File: config.mk
export PLATFORM = asap7
export DESIGN_NAME = ads8684_ctrl
export DESIGN_NICKNAME = d
export VERILOG_FILES = /design/src/rtl/ads8684_ctrl_pkg.sv /design/src/rtl/ads8684_ctrl_spi_shift.sv /design/src/rtl/ads8684_ctrl.sv
export SDC_FILE = /design/constraint.sdc
export NUM_CORES = 1
export LEC_CHECK = 0
export BUFFER_PORTS_ARGS = -buffer_cell BUFx2_ASAP7_75t_R
export CORE_UTILIZATION = 50
export CORNER = TC
export CTS_CLUSTER_DIAMETER = 8
export DETAILED_ROUTE_END_ITERATION = 8
export PLACE_DENSITY = 0.68
export SLEW_MARGIN = 20
export SYNTH_ARGS = -nofsm -noshare
export SYNTH_HDL_FRONTEND = slang
export SYNTH_SLANG_ARGS = --single-unit
File: constraint.sdc
# times in ps, capacitances in fF
create_clock -name clk -period 345 [get_ports clk]
set_clock_uncertainty 5 [all_clocks]
set_input_delay 17.25 -clock clk [delete_from_list [all_inputs] [get_ports clk]]
set_output_delay 17.25 -clock clk [all_outputs]
set_load 3 [all_outputs]
File: src/rtl/ads8684_ctrl_pkg.sv
// Shared constants, state encodings and frame builder for the ADS8684 SPI controller.
package ads8684_ctrl_pkg;

  localparam logic [15:0] ADS8684_CMD_MAN_CH = 16'hC000;
  localparam logic [15:0] ADS8684_CMD_NOOP   = 16'h0000;
  localparam int          ADS8684_CH_SHIFT   = 10;
  localparam int          ADS8684_FRAME_BITS = 32;

  // Request/pipeline FSM states in the top.
  typedef enum logic [2:0] {
    ST_IDLE,
    ST_SETUP,
    ST_SHIFT,
    ST_HOLD,
    ST_GAP
  } ctrl_state_t;

  // Serial engine states: csn setup, sclk high/low phases, csn hold.
  typedef enum logic [2:0] {
    SH_IDLE,
    SH_SETUP,
    SH_HIGH,
    SH_LOW,
    SH_HOLD
  } shift_state_t;

  // 32-bit frame: command in the upper half, zeros in the lower half.
  function automatic logic [31:0] build_frame(input logic is_cmd, input logic [1:0] ch);
    logic [15:0] cmd;
    cmd = is_cmd ? (ADS8684_CMD_MAN_CH | (16'(ch) << ADS8684_CH_SHIFT)) : ADS8684_CMD_NOOP;
    return {cmd, 16'h0000};
  endfunction

endpackage

File: src/rtl/ads8684_ctrl_spi_shift.sv
// Serial engine: one full 32-bit MSB-first frame per start, with csn setup/hold
// spacing and sclk generated from a clk divider. sdi is driven and sdo captured
// on the clk edge that raises sclk; the ADC works on the falling edge.
module ads8684_spi_shift
  import ads8684_ctrl_pkg::*;
#(
  parameter int SCLK_DIV = 4
) (
  input  logic        clk,
  input  logic        rst_n,
  input  logic        start,
  input  logic [31:0] tx_word,
  output logic        done,
  output logic [31:0] rx_word,
  output logic        csn,
  output logic        sclk,
  output logic        sdi,
  input  logic        sdo
);

  localparam int DIV_W = $clog2(SCLK_DIV + 1);
  localparam logic [DIV_W-1:0] DIV_LAST = DIV_W'(SCLK_DIV - 1);

  shift_state_t     sh_state;
  logic [DIV_W-1:0] div_cnt;
  logic [4:0]       bit_idx;
  logic [4:0]       bit_nxt;
  logic [31:0]      tx_sr;
  logic [31:0]      rx_sr;
  logic             div_last;
  logic             load;
  logic             rise_first;
  logic             rise_next;

  assign div_last   = (div_cnt == DIV_LAST);
  assign bit_nxt    = bit_idx - 5'd1;
  assign load       = (sh_state == SH_IDLE) && start;
  assign rise_first = (sh_state == SH_SETUP) && div_last;
  assign rise_next  = (sh_state == SH_LOW) && div_last && (bit_idx != 5'd0);
  // done is asserted in the cycle whose closing edge raises csn, so the top can
  // register its result on exactly that edge.
  assign done       = (sh_state == SH_HOLD) && div_last;
  assign rx_word    = rx_sr;

  // Control sequencing: divider, bit counter and pin generation.
  always_ff @(posedge clk or negedge rst_n) begin
    if (!rst_n) begin
      sh_state <= SH_IDLE;
      div_cnt  <= '0;
      bit_idx  <= 5'd31;
      csn      <= 1'b1;
      sclk     <= 1'b0;
      sdi      <= 1'b0;
    end else begin
      case (sh_state)
        SH_IDLE: begin
          if (start) begin
            csn      <= 1'b0;
            div_cnt  <= '0;
            bit_idx  <= 5'd31;
            sh_state <= SH_SETUP;
          end
        end
        SH_SETUP: begin
          if (div_last) begin
            sclk     <= 1'b1;
            sdi      <= tx_sr[31];
            div_cnt  <= '0;
            sh_state <= SH_HIGH;
          end else begin
            div_cnt <= div_cnt + 1'b1;
          end
        end
        SH_HIGH: begin
          if (div_last) begin
            sclk     <= 1'b0;
            div_cnt  <= '0;
            sh_state <= SH_LOW;
          end else begin
            div_cnt <= div_cnt + 1'b1;
          end
        end
        SH_LOW: begin
          if (div_last) begin
            div_cnt <= '0;
            if (bit_idx == 5'd0) begin
              // sdi is only released after the ADC has sampled the last bit.
              sdi      <= 1'b0;
              sh_state <= SH_HOLD;
            end else begin
              sclk     <= 1'b1;
              sdi      <= tx_sr[bit_nxt];
              bit_idx  <= bit_nxt;
              sh_state <= SH_HIGH;
            end
          end else begin
            div_cnt <= div_cnt + 1'b1;
          end
        end
        SH_HOLD: begin
          if (div_last) begin
            csn      <= 1'b1;
            div_cnt  <= '0;
            sh_state <= SH_IDLE;
          end else begin
            div_cnt <= div_cnt + 1'b1;
          end
        end
        default: sh_state <= SH_IDLE;
      endcase
    end
  end

  // Data shift registers: latch the tx word at start, capture sdo on each sclk rise.
  always_ff @(posedge clk) begin
    if (load) tx_sr <= tx_word;
    if (rise_first) rx_sr[31] <= sdo;
    else if (rise_next) rx_sr[bit_nxt] <= sdo;
  end

endmodule

File: src/rtl/ads8684_ctrl.sv
// ADS8684 SPI master: accepts channel requests, issues one 32-bit frame per
// request (or a NO_OP to flush), and returns each result one frame later,
// tagged with its channel.
module ads8684_ctrl
  import ads8684_ctrl_pkg::*;
#(
  parameter int SCLK_DIV = 4,
  parameter int CSN_GAP  = 8
) (
  input  logic        clk,
  input  logic        rst_n,
  input  logic        req_valid,
  output logic        req_ready,
  input  logic [1:0]  req_ch,
  output logic        rd_valid,
  output logic [1:0]  rd_ch,
  output logic [15:0] rd_data,
  output logic        busy,
  output logic        csn,
  output logic        sclk,
  output logic        sdi,
  input  logic        sdo
);

  localparam int GAP_W = $clog2(CSN_GAP + 1);
  localparam logic [GAP_W-1:0] GAP_LAST = GAP_W'(CSN_GAP - 1);

  ctrl_state_t      state;
  logic [GAP_W-1:0] gap_cnt;
  logic             pend_valid;
  logic [1:0]       pend_ch;
  logic             cur_cmd;
  logic [1:0]       cur_ch;
  logic             accept;
  logic             start;
  logic             frame_done;
  logic [31:0]      tx_word;
  logic [31:0]      rx_word;

  // req_ready is only high in IDLE, so it doubles as the IDLE qualifier here.
  // A waiting request always beats the NO_OP flush.
  assign accept  = req_valid && req_ready;
  assign start   = req_ready && (req_valid || pend_valid);
  assign tx_word = build_frame(accept, req_ch);

  ads8684_spi_shift #(
    .SCLK_DIV(SCLK_DIV)
  ) u_shift (
    .clk     (clk),
    .rst_n   (rst_n),
    .start   (start),
    .tx_word (tx_word),
    .done    (frame_done),
    .rx_word (rx_word),
    .csn     (csn),
    .sclk    (sclk),
    .sdi     (sdi),
    .sdo     (sdo)
  );

  // Request/pipeline FSM with registered handshake, result and busy outputs.
  always_ff @(posedge clk or negedge rst_n) begin
    if (!rst_n) begin
      state      <= ST_GAP;
      gap_cnt    <= '0;
      req_ready  <= 1'b0;
      rd_valid   <= 1'b0;
      rd_ch      <= 2'd0;
      rd_data    <= 16'h0000;
      busy       <= 1'b0;
      pend_valid <= 1'b0;
      pend_ch    <= 2'd0;
      cur_cmd    <= 1'b0;
      cur_ch     <= 2'd0;
    end else begin
      rd_valid <= 1'b0;
      case (state)
        ST_IDLE: begin
          if (accept) begin
            cur_cmd   <= 1'b1;
            cur_ch    <= req_ch;
            req_ready <= 1'b0;
            busy      <= 1'b1;
            state     <= ST_SETUP;
          end else if (pend_valid) begin
            cur_cmd   <= 1'b0;
            cur_ch    <= 2'd0;
            req_ready <= 1'b0;
            busy      <= 1'b1;
            state     <= ST_SETUP;
          end else begin
            busy <= 1'b0;
          end
        end
        ST_SETUP: begin
          busy  <= 1'b1;
          state <= ST_SHIFT;
        end
        ST_SHIFT: begin
          busy <= 1'b1;
          if (frame_done) begin
            // The upper half of this frame's rx word answers the previous command.
            if (pend_valid) begin
              rd_valid <= 1'b1;
              rd_ch    <= pend_ch;
              rd_data  <= rx_word[31:16];
            end
            pend_valid <= cur_cmd;
            pend_ch    <= cur_ch;
            state      <= ST_HOLD;
          end
        end
        ST_HOLD: begin
          busy    <= 1'b1;
          gap_cnt <= '0;
          state   <= ST_GAP;
        end
        ST_GAP: begin
          if (gap_cnt == GAP_LAST) begin
            req_ready <= 1'b1;
            busy      <= pend_valid;
            state     <= ST_IDLE;
          end else begin
            gap_cnt <= gap_cnt + 1'b1;
            busy    <= 1'b1;
          end
        end
        default: state <= ST_GAP;
      endcase
    end
  end

endmodule
==> results.sh, run 1 <==
export IMPL_io_pins=30
export IMPL_ys_ff_latch=67
export IMPL_final_setup_worst_slack_ps=25.66
export IMPL_start_util=0.5128
export IMPL_synth_compound_area_share=0.1982
export IMPL_drt_initial_drc_count=81
export IMPL_drc=0
export IMPL_timing_fmax_ghz=3.131
export IMPL_layout_min_cycle_time_ps=319.3
export IMPL_min_path_type="in2async"
export IMPL_synthXorXnorAreaFrac=0.009821
export IMPL_worstPathRequired_ps=385
export IMPL_routabilityCongestion=0.5229
export IMPL_dp_hpwl_um=605.3
export IMPL_cts_tree="done"
export IMPL_end_kind="register"
export IMPL_worstPathMaxFanout=23
export IMPL_final_cells=530
export IMPL_vias=3307
export IMPL_die_area_sq_um=141.6
export IMPL_place_ws_ps=29.14
export IMPL_htreeDepth=3
export IMPL_io_buffers=29
export IMPL_synth_comb_area_leader="simple AND/OR/NAND/NOR gates"
export IMPL_netlist_area_sq_um=48.99
export IMPL_setup_viol_count_final=0
export IMPL_ant_nets=0
export IMPL_holdBufCountCts=12
export IMPL_die_y_um=11.90
export IMPL_track_usage=0.07708
export IMPL_path_clk_slew_ps=38
export IMPL_drtPass1Iterations=3
export IMPL_post_cts_setup_buffers=0
export IMPL_grt_pass1_vias=3139
export IMPL_worstMarginPinSlew_ps=128.0
export IMPL_synth_cells=356
export IMPL_r2r_cells=5
export IMPL_clockBufferDepth=2
export IMPL_p_leak_uw=0.05035
export IMPL_ir_worst_vdd_mv=3.146
export IMPL_die_w_um=11.90
export IMPL_grt_pass1_wl_um=1407
export IMPL_worstPathArrival_ps=360
export IMPL_wl_um=814
export IMPL_crit_path_start_kind="register"
export IMPL_syn_area_per_cell_sq_um=0.1376
export IMPL_yosysUniqueCellTypes=32
export IMPL_layout_drive_gt1_share=0.3079
export IMPL_ys_seq_area_frac=0.4845
export IMPL_core_area_sq_um=95.53
export IMPL_cts_root_buffer="BUFx2"
export IMPL_syn2layout_area_growth_pct=18.36
export IMPL_maxCapViolCount=0
export IMPL_cts_resized=0
export IMPL_grt_setup_unrepaired="false"
export IMPL_overflow=0
export IMPL_wl_per_cell_um=1.536
export IMPL_synth_adder_area_share=0
export IMPL_fin_crit_sh=0.9256
export IMPL_hold_violations=0
export IMPL_grt_start_max_net_pins=25
export IMPL_dp_cells=499
export IMPL_r2r_end="rd_ch[0]"
export IMPL_r2r_start="u_shift.sh_state[1]"
export IMPL_ys_warnings_count=1
export IMPL_placed_area_sq_um=54.86
export IMPL_cts_sinks=67
export IMPL_fillers=539
export IMPL_std_cell_rows=36
export IMPL_final_nets=459
export IMPL_via_per_inst=6.240
export IMPL_fin_tns_setup_ps=0
export IMPL_power_density_nw_per_um2=6109
export IMPL_drv_slew=0
export IMPL_yosys_area_share_simple=0.2271
export IMPL_status="finished, final reports clean"
export IMPL_clock_latency_ps=64
export IMPL_num_antenna_cells=0
export IMPL_rrSetupSlack_ps=26
export IMPL_critical_path_class="reg2reg"
export IMPL_maxSlewHeadroom=0.6000
export IMPL_numCtsBuffers=9
export IMPL_fin_area_sq_um=57.98
==> registers in the layout, summed over array words and instances (netlist names) <==
register / flops
cur_ch: 2
pend_ch: 2
u_shift.bit_idx: 5
pend_valid: 1
rd_data: 16
req_ready: 1
u_shift.sh_state: 3
u_shift.sclk: 1
u_shift.sdi: 1
u_shift.csn: 1
cur_cmd: 1
u_shift.rx_word: 16
busy: 1
u_shift.tx_sr: 3
rd_ch: 2
state: 3
gap_cnt: 4
rd_valid: 1
u_shift.div_cnt: 3
==> cell families after synthesis <==
logic type / Yosys count
other: 1
buffers and inverters: 74
flip-flops: 67
AO/OA/AOI/OAI: 90
XOR/XNOR: 3
AND/OR/NAND/NOR: 121
==> cell usage after synthesis <==
cell type | instances | area share
AO32x1 | 6 | 0.014
XNOR2x2 | 2 | 0.0065
AO21x1 | 20 | 0.036
TIEHIx1 | 1 | 0.00089
OAI21x1 | 4 | 0.0095
NAND2x1 | 24 | 0.043
INVx1 | 58 | 0.052
BUFx2 | 11 | 0.016
XOR2x2 | 1 | 0.0033
NOR2x1 | 11 | 0.020
NAND2x2 | 1 | 0.0030
OR2x2 | 12 | 0.021
DFFHQNx1 | 19 | 0.11
AO22x1 | 1 | 0.0027
AND5x1 | 1 | 0.0024
DFFASRHQNx1 | 48 | 0.37
BUFx6f | 2 | 0.0060
OR5x1 | 2 | 0.0048
NAND3x1 | 1 | 0.0033
OA21x2 | 23 | 0.048
OA211x2 | 7 | 0.017
OA22x2 | 2 | 0.0060
OR4x1 | 8 | 0.017
NOR3x1 | 1 | 0.0033
BUFx3 | 3 | 0.0054
OR4x2 | 1 | 0.0024
OR3x1 | 9 | 0.016
AND4x1 | 7 | 0.015
AND3x1 | 22 | 0.039
AOI21x1 | 26 | 0.062
AND2x2 | 21 | 0.038
AOI211x1 | 1 | 0.0036
==> critical path, stage by stage, from the launching register on <==
cell and delay, ps:
DFFASRHQNx1 74, NAND2x2 17, OR5x1 60, OR4x2 83
AND2x2 41, AOI21x1 12
==> metal layers <==
| layer | routed length, um | track usage | vias up | share of wire |
|---|---|---|---|---|
| M1 | - | - | 1329 | - |
| M2 | 308 | 0.1721 | 1800 | 0.38 |
| M3 | 410 | 0.1559 | 156 | 0.50 |
| M4 | 69 | 0.02256 | 22 | 0.085 |
| M5 | 25 | 0.02755 | 0 | 0.031 |
| M6 | 0 | 0 | 0 | 0 |
| M7 | 0 | 0 | - | 0 |
==> stage by stage <==
step	total power, uW	util	hold slack, ps
after floorplan	166.7	-	-14.42
after global placement	172.1	0.5743	37.03
after detailed placement	172.1	0.5743	36.76
after CTS	355.0	0.6047	0.5501
after global routing	364.2	0.6070	1.426
final	354.2	0.6070	2.662
==> cell type report <==
class / instances / area [sq um] / area share
Inverter: 58 / 2.537 / 0.04375
Clock inverter: 3 / 0.2624 / 0.004526
Tie cell: 48 / 2.100 / 0.03621
Multi-Input combinational cell: 214 / 21.32 / 0.3676
Clock buffer: 13 / 1.764 / 0.03042
Sequential cell: 67 / 23.74 / 0.4094
Timing Repair Buffer: 55 / 4.170 / 0.07191
Tap cell: 72 / 2.100 / 0.03621
==> how the worst max path moves through the flow <==
stage                                   start                   to  slack, ps  depth (start not counted)
after floorplan           u_shift.sh_state[1]          rd_data[14]         44                          6
after global placement    u_shift.sh_state[0]  u_shift.rx_word[21]         34                          6
after detailed placement  u_shift.sh_state[1]           rd_data[0]         29                          5
after CTS                 u_shift.sh_state[1]           rd_data[0]         23                          5
after global routing      u_shift.sh_state[1]           rd_data[4]         11                          5
final                     u_shift.sh_state[1]             rd_ch[0]         26                          5
==> cell usage in the layout (no fill, tap or decap), types with 2 or more instances in the layout <==
cell and instances:
XNOR2x2 2, AND4x1 7, AO21x1 20, TIEHIx1 48, OA211x2 7, OR4x1 8, BUFx3 11, AO32x1 6
BUFx2 53, AND2x2 21, DFFASRHQNx1 48, BUFx4f 2, NOR2x1 11, OAI21x1 4, DFFHQNx1 19, BUFx24 2
OA21x2 23, AND3x1 22, INVx1 58, OR3x1 9, AOI21x1 26, INVx3 2, OA22x2 2, NAND2x1 24
OR2x2 12, OR5x1 2
==> power by group <==
group | internal [uW] | switching [uW]
registers | 156 | 0
clock network | 98.2 | 87.7
logic | 3.23 | 9.03
No activity file was read; power rests on OpenSTA's default activity.
==> run 2: changes to the inputs <==
--- a/config.mk
+++ b/config.mk
@@ -5,12 +5,12 @@
 export SDC_FILE = /design/constraint.sdc
 export NUM_CORES = 1
 export LEC_CHECK = 0
-export BUFFER_PORTS_ARGS = -buffer_cell BUFx2_ASAP7_75t_R
 export CORE_UTILIZATION = 50
 export CORNER = TC
 export CTS_CLUSTER_DIAMETER = 8
 export DETAILED_ROUTE_END_ITERATION = 8
-export PLACE_DENSITY = 0.68
+export DONT_BUFFER_PORTS = 1
+export PLACE_DENSITY = 0.66
 export SLEW_MARGIN = 20
 export SYNTH_ARGS = -nofsm -noshare
 export SYNTH_HDL_FRONTEND = slang
==> results.sh, run 2 (synthesis gave the netlist of run 1 again) <==
export IMPL_status="finished, final reports clean"
export IMPL_timing_fmax_ghz=3.124
export IMPL_maxSlewHeadroom=0.3025
export IMPL_routabilityCongestion=0.5166
export IMPL_htreeDepth=3
export IMPL_grt_pass1_vias=2984
export IMPL_fillers=544
export IMPL_std_cell_rows=36
export IMPL_worstMarginPinSlew_ps=223.2
export IMPL_drt_initial_drc_count=80
export IMPL_top_layer_used="M5"
export IMPL_final_nets=430
export IMPL_r2r_end="rd_data[5]"
export IMPL_numCtsBuffers=9
export IMPL_fin_area_sq_um=55.26
export IMPL_layout_drive_gt1_share=0.2611
export IMPL_end_kind="register"
export IMPL_maxCapViolCount=0
export IMPL_fin_tns_setup_ps=0
export IMPL_io_pins=30
export IMPL_holdPathStages=4
export IMPL_die_w_um=11.90
export IMPL_dr_wl_m4_um=69
export IMPL_drc=0
export IMPL_worstPathMaxFanout=25
export IMPL_r2r_start="u_shift.sh_state[1]"
export IMPL_layout_commonest_cell="INVx1"
export IMPL_vias=3201
export IMPL_grt_setup_unrepaired="false"
export IMPL_critical_path_class="reg2reg"
export IMPL_hold_end="cur_ch[1]"
export IMPL_path_clk_slew_ps=33
export IMPL_r2r_cells=5
export IMPL_core_area_sq_um=95.53
export IMPL_ant_nets=0
export IMPL_ir_worst_vdd_mv=2.211
export IMPL_cts_root_buffer="BUFx2"
export IMPL_die_y_um=11.90
export IMPL_clockBufferDepth=2
export IMPL_grt_pass1_wl_um=1357
export IMPL_whs_ps=4.325
export IMPL_path_cells="NAND2x2 -> OR5x1 -> OR4x2 -> AND2x2 -> AOI21x1"
export IMPL_die_area_sq_um=141.6
export IMPL_power_uw=307.0
export IMPL_clock_latency_ps=63
export IMPL_hold_violations=0
export IMPL_start_util=0.5128
export IMPL_worstPathArrival_ps=358
export IMPL_syn2layout_area_growth_pct=12.80
export IMPL_layout_common_cells="INVx1, DFFASRHQNx1, TIEHIx1"
export IMPL_place_ws_ps=26.85
export IMPL_wl_um=804
export IMPL_wl_m2_um=317
export IMPL_placed_area_sq_um=52.58
export IMPL_setup_viol_count_final=0
export IMPL_fin_crit_sh=0.9279
export IMPL_via_per_inst=6.389
export IMPL_crit_path_top_delay_cell="OR4x2"
export IMPL_num_antenna_cells=0
export IMPL_drtPass1Iterations=3
export IMPL_cts_resized=0
export IMPL_cts_tree="done"
export IMPL_p_leak_uw=0.04591
export IMPL_power_density_nw_per_um2=5555
export IMPL_layout_min_cycle_time_ps=320.1
export IMPL_final_setup_worst_slack_ps=24.87
export IMPL_min_delay_start="req_ch[1]"
export IMPL_grt_start_max_net_pins=49
export IMPL_wl_per_cell_um=1.605
export IMPL_cts_sinks=67
export IMPL_rrSetupSlack_ps=25
export IMPL_dp_hpwl_um=581.2
export IMPL_worstPathRequired_ps=383
export IMPL_min_path_type="in2reg"
export IMPL_crit_path_start_kind="register"
export IMPL_cpPeakStageDelay_ps=86
export IMPL_io_buffers=0
export IMPL_m3_wirelength_um=400
export IMPL_drv_slew=0
export IMPL_overflow=0
export IMPL_track_usage=0.07404
==> run 2: cell types whose count changed in the layout (fill, tap and decap cells not counted) <==
cell,before,now
BUFx10,0,2
BUFx24,2,0
INVx4,0,1
BUFx4f,2,0
INVx6,1,0
BUFx3,11,9
BUFx2,53,28
==> run 2: per-layer routing <==
layer / track usage / vias up
M3: 0.1534 / 139
M4: 0.02285 / 18
M1: - / 1271
M2: 0.1642 / 1773
M6: 0 / 0
M5: 0.02156 / 0
M7: 0 / -
==> run 2: critical path, delay by kind of cell, from the launching register on <==
family           cells  cell delay (ps)
flip-flops           1               72
AO/OA/AOI/OAI        1               12
AND/OR/NAND/NOR      4              204
==> run 2: stage by stage <==
| step | std cells | util |
|---|---|---|
| floorplan | 403 | - |
| global placement | 468 | 0.5504 |
| detailed placement | 468 | 0.5504 |
| CTS | 500 | 0.5777 |
| global route | 501 | 0.5784 |
| finish | 501 | 0.5784 |
==> run 2: report_power, final <==
part           leakage (uW)  switching (uW)  internal (uW)
sequential           0.0111               0            156
combinational        0.0332            8.62           1.92
clock               0.00162            80.7           59.5
total                0.0459            89.4            218
==> run 2: how the worst max path moves through the flow <==
stage	start	to	slack, ps
2_1_floorplan	u_shift.sh_state[1]	rd_data[14]	44
3_3_place_gp	u_shift.sh_state[1]	rd_data[0]	31
3_5_place_dp	u_shift.sh_state[1]	rd_data[1]	27
4_1_cts	u_shift.sh_state[1]	rd_data[9]	24
5_1_grt	u_shift.sh_state[1]	rd_data[9]	13
6_report	u_shift.sh_state[1]	rd_data[5]	25
==> run 2: final cells by class <==
cell class	instances	area, sq um	share of cell area
timing repair buffer	26	2.027	0.03668
clock inverter	3	0.2333	0.004222
multi-input combinational	214	21.32	0.3858
sequential	67	23.74	0.4296
clock buffer	13	1.210	0.02190
tap	72	2.100	0.03799
tie	48	2.100	0.03799
inverter	58	2.537	0.04591
==> run 2: repair_timing <==
action	4_1_cts	5_1_grt
setup buffers	0	0
hold buffers	16	1
setup endpoints to repair	0	0
hold endpoints to repair	76	1
==> run 3: changes to the inputs <==
--- a/config.mk
+++ b/config.mk
@@ -10,6 +10,7 @@
 export CTS_CLUSTER_DIAMETER = 8
 export DETAILED_ROUTE_END_ITERATION = 8
 export DONT_BUFFER_PORTS = 1
+export MAX_ROUTING_LAYER = M5
 export PLACE_DENSITY = 0.66
 export SLEW_MARGIN = 20
 export SYNTH_ARGS = -nofsm -noshare
==> results.sh, run 3 (synthesis gave the netlist of run 1 again) <==
export IMPL_maxCapViolCount=0
export IMPL_fillers=529
export IMPL_ir_worst_vdd_mv=2.162
export IMPL_placed_area_sq_um=52.58
export IMPL_worstMarginPinSlew_ps=224.2
export IMPL_end_kind="register"
export IMPL_final_nets=431
export IMPL_cts_root_buffer="BUFx2"
export IMPL_fin_tns_setup_ps=0
export IMPL_wl_per_cell_um=1.629
export IMPL_layout_commonest_cell="INVx1"
export IMPL_clock_latency_ps=63
export IMPL_whs_ps=4.819
export IMPL_io_pins=30
export IMPL_layout_min_cycle_time_ps=323.2
export IMPL_wl_um=818
export IMPL_cts_sinks=67
export IMPL_fin_crit_sh=0.9367
export IMPL_drc=0
export IMPL_setup_viol_count_final=0
export IMPL_power_density_nw_per_um2=5563
export IMPL_maxSlewHeadroom=0.2994
export IMPL_post_cts_setup_buffers=0
export IMPL_htreeDepth=3
export IMPL_final_seq_area_sq_um=23.74
export IMPL_drv_slew=0
export IMPL_die_y_um=11.90
export IMPL_std_cell_rows=36
export IMPL_grt_pass1_vias=3062
export IMPL_cpPeakStageDelay_ps=87
export IMPL_start_util=0.5128
export IMPL_drt_initial_drc_count=77
export IMPL_core_area_sq_um=95.53
export IMPL_p_leak_uw=0.04598
export IMPL_critical_path_class="reg2reg"
export IMPL_dp_hpwl_um=583.5
export IMPL_syn2layout_area_growth_pct=12.95
export IMPL_min_path_type="in2async"
export IMPL_path_cells="NAND2x2 -> OR5x1 -> OR4x2 -> AND2x2 -> AOI21x1"
export IMPL_timing_fmax_ghz=3.094
export IMPL_drtPass1Iterations=3
export IMPL_grt_start_max_net_pins=49
export IMPL_io_buffers=0
export IMPL_final_setup_worst_slack_ps=21.84
export IMPL_track_usage=0.09887
export IMPL_status="finished, final reports clean"
export IMPL_num_antenna_cells=0
export IMPL_path_clk_slew_ps=34
export IMPL_crit_buf_inv=0
export IMPL_numCtsBuffers=9
export IMPL_die_w_um=11.90
export IMPL_grt_pass1_wl_um=1384
export IMPL_layout_drive_gt1_share=0.2628
export IMPL_worstPathArrival_ps=362
export IMPL_ant_nets=0
export IMPL_worstPathMaxFanout=25
export IMPL_layout_common_cells="INVx1, DFFASRHQNx1, TIEHIx1"
export IMPL_cts_tree="done"
export IMPL_cp_top_family="simple AND/OR/NAND/NOR gates"
export IMPL_multiInputGateArea_sq_um=21.32
export IMPL_die_area_sq_um=141.6
export IMPL_place_ws_ps=25.93
export IMPL_clockBufferDepth=2
export IMPL_routabilityCongestion=0.5788
export IMPL_overflow=0
export IMPL_via_per_inst=6.466
export IMPL_crit_path_start_kind="register"
export IMPL_grt_setup_unrepaired="false"
export IMPL_hold_violations=0
export IMPL_fin_area_sq_um=55.33
export IMPL_worstPathRequired_ps=384
export IMPL_crit_path_top_delay_cell="OR4x2"
export IMPL_vias=3246
[run 3: path summary, 6_finish.rpt]
path / start / to / slack, ps / cells after the start
worst max-delay path: u_shift.sh_state[1] / rd_data[12] / 22 / 5
max in group asynchronous: rst_n / state[2] / 233 / 2
worst max register to register: u_shift.sh_state[1] / rd_data[12] / 22 / 5
worst min-delay path: rst_n / u_shift.sclk / 5 / 2
worst min register to register: u_shift.rx_word[20] / rd_data[4] / 43 / 1
min in group clk: sdo / u_shift.rx_word[31] / 7 / 3
[run 3: timing repair]
| item | in CTS | in global routing |
|---|---|---|
| hold buffers | 16 | 2 |
| gates resized for setup | 0 | 0 |
| setup endpoints to repair | 0 | 0 |
| endpoints found under the hold margin | 76 | 2 |
[run 3: per-layer routing]
metal	vias up	wire, um	global-route usage
M1	1273	-	-
M2	1823	330	0.1693
M3	130	410	0.1556
M4	20	58	0.02285
M5	0	19	0.02306
M6	0	0	-
M7	-	0	-
[run 3: power by group]
group / switching [uW] / internal [uW]
Sequential: 0 / 156
Combinational: 8.72 / 2.07
Clock: 81.3 / 59.5
[run 3: per-stage QoR]
| stage | std cells | utilization | total power [uW] |
|---|---|---|---|
| floorplan | 403 | - | 166.7 |
| global placement | 468 | 0.5504 | 166.1 |
| detailed placement | 468 | 0.5504 | 166.1 |
| CTS | 500 | 0.5777 | 308.9 |
| global route | 502 | 0.5792 | 316.6 |
| finish | 502 | 0.5792 | 307.8 |
[run 3: area by class of cell]
cell class | instances | share of cell area
tap | 72 | 0.03794
multi-input combinational | 214 | 0.3852
timing repair buffer | 27 | 0.03794
inverter | 58 | 0.04585
sequential | 67 | 0.4290
clock buffer | 13 | 0.02187
tie | 48 | 0.03794
clock inverter | 3 | 0.004216
[run 3: worst register-to-register path: stages (launching register included)]
cell	delay (ps)
DFFASRHQNx1	73
NAND2x2	18
OR5x1	60
OR4x2	88
AND2x2	48
AOI21x1	12
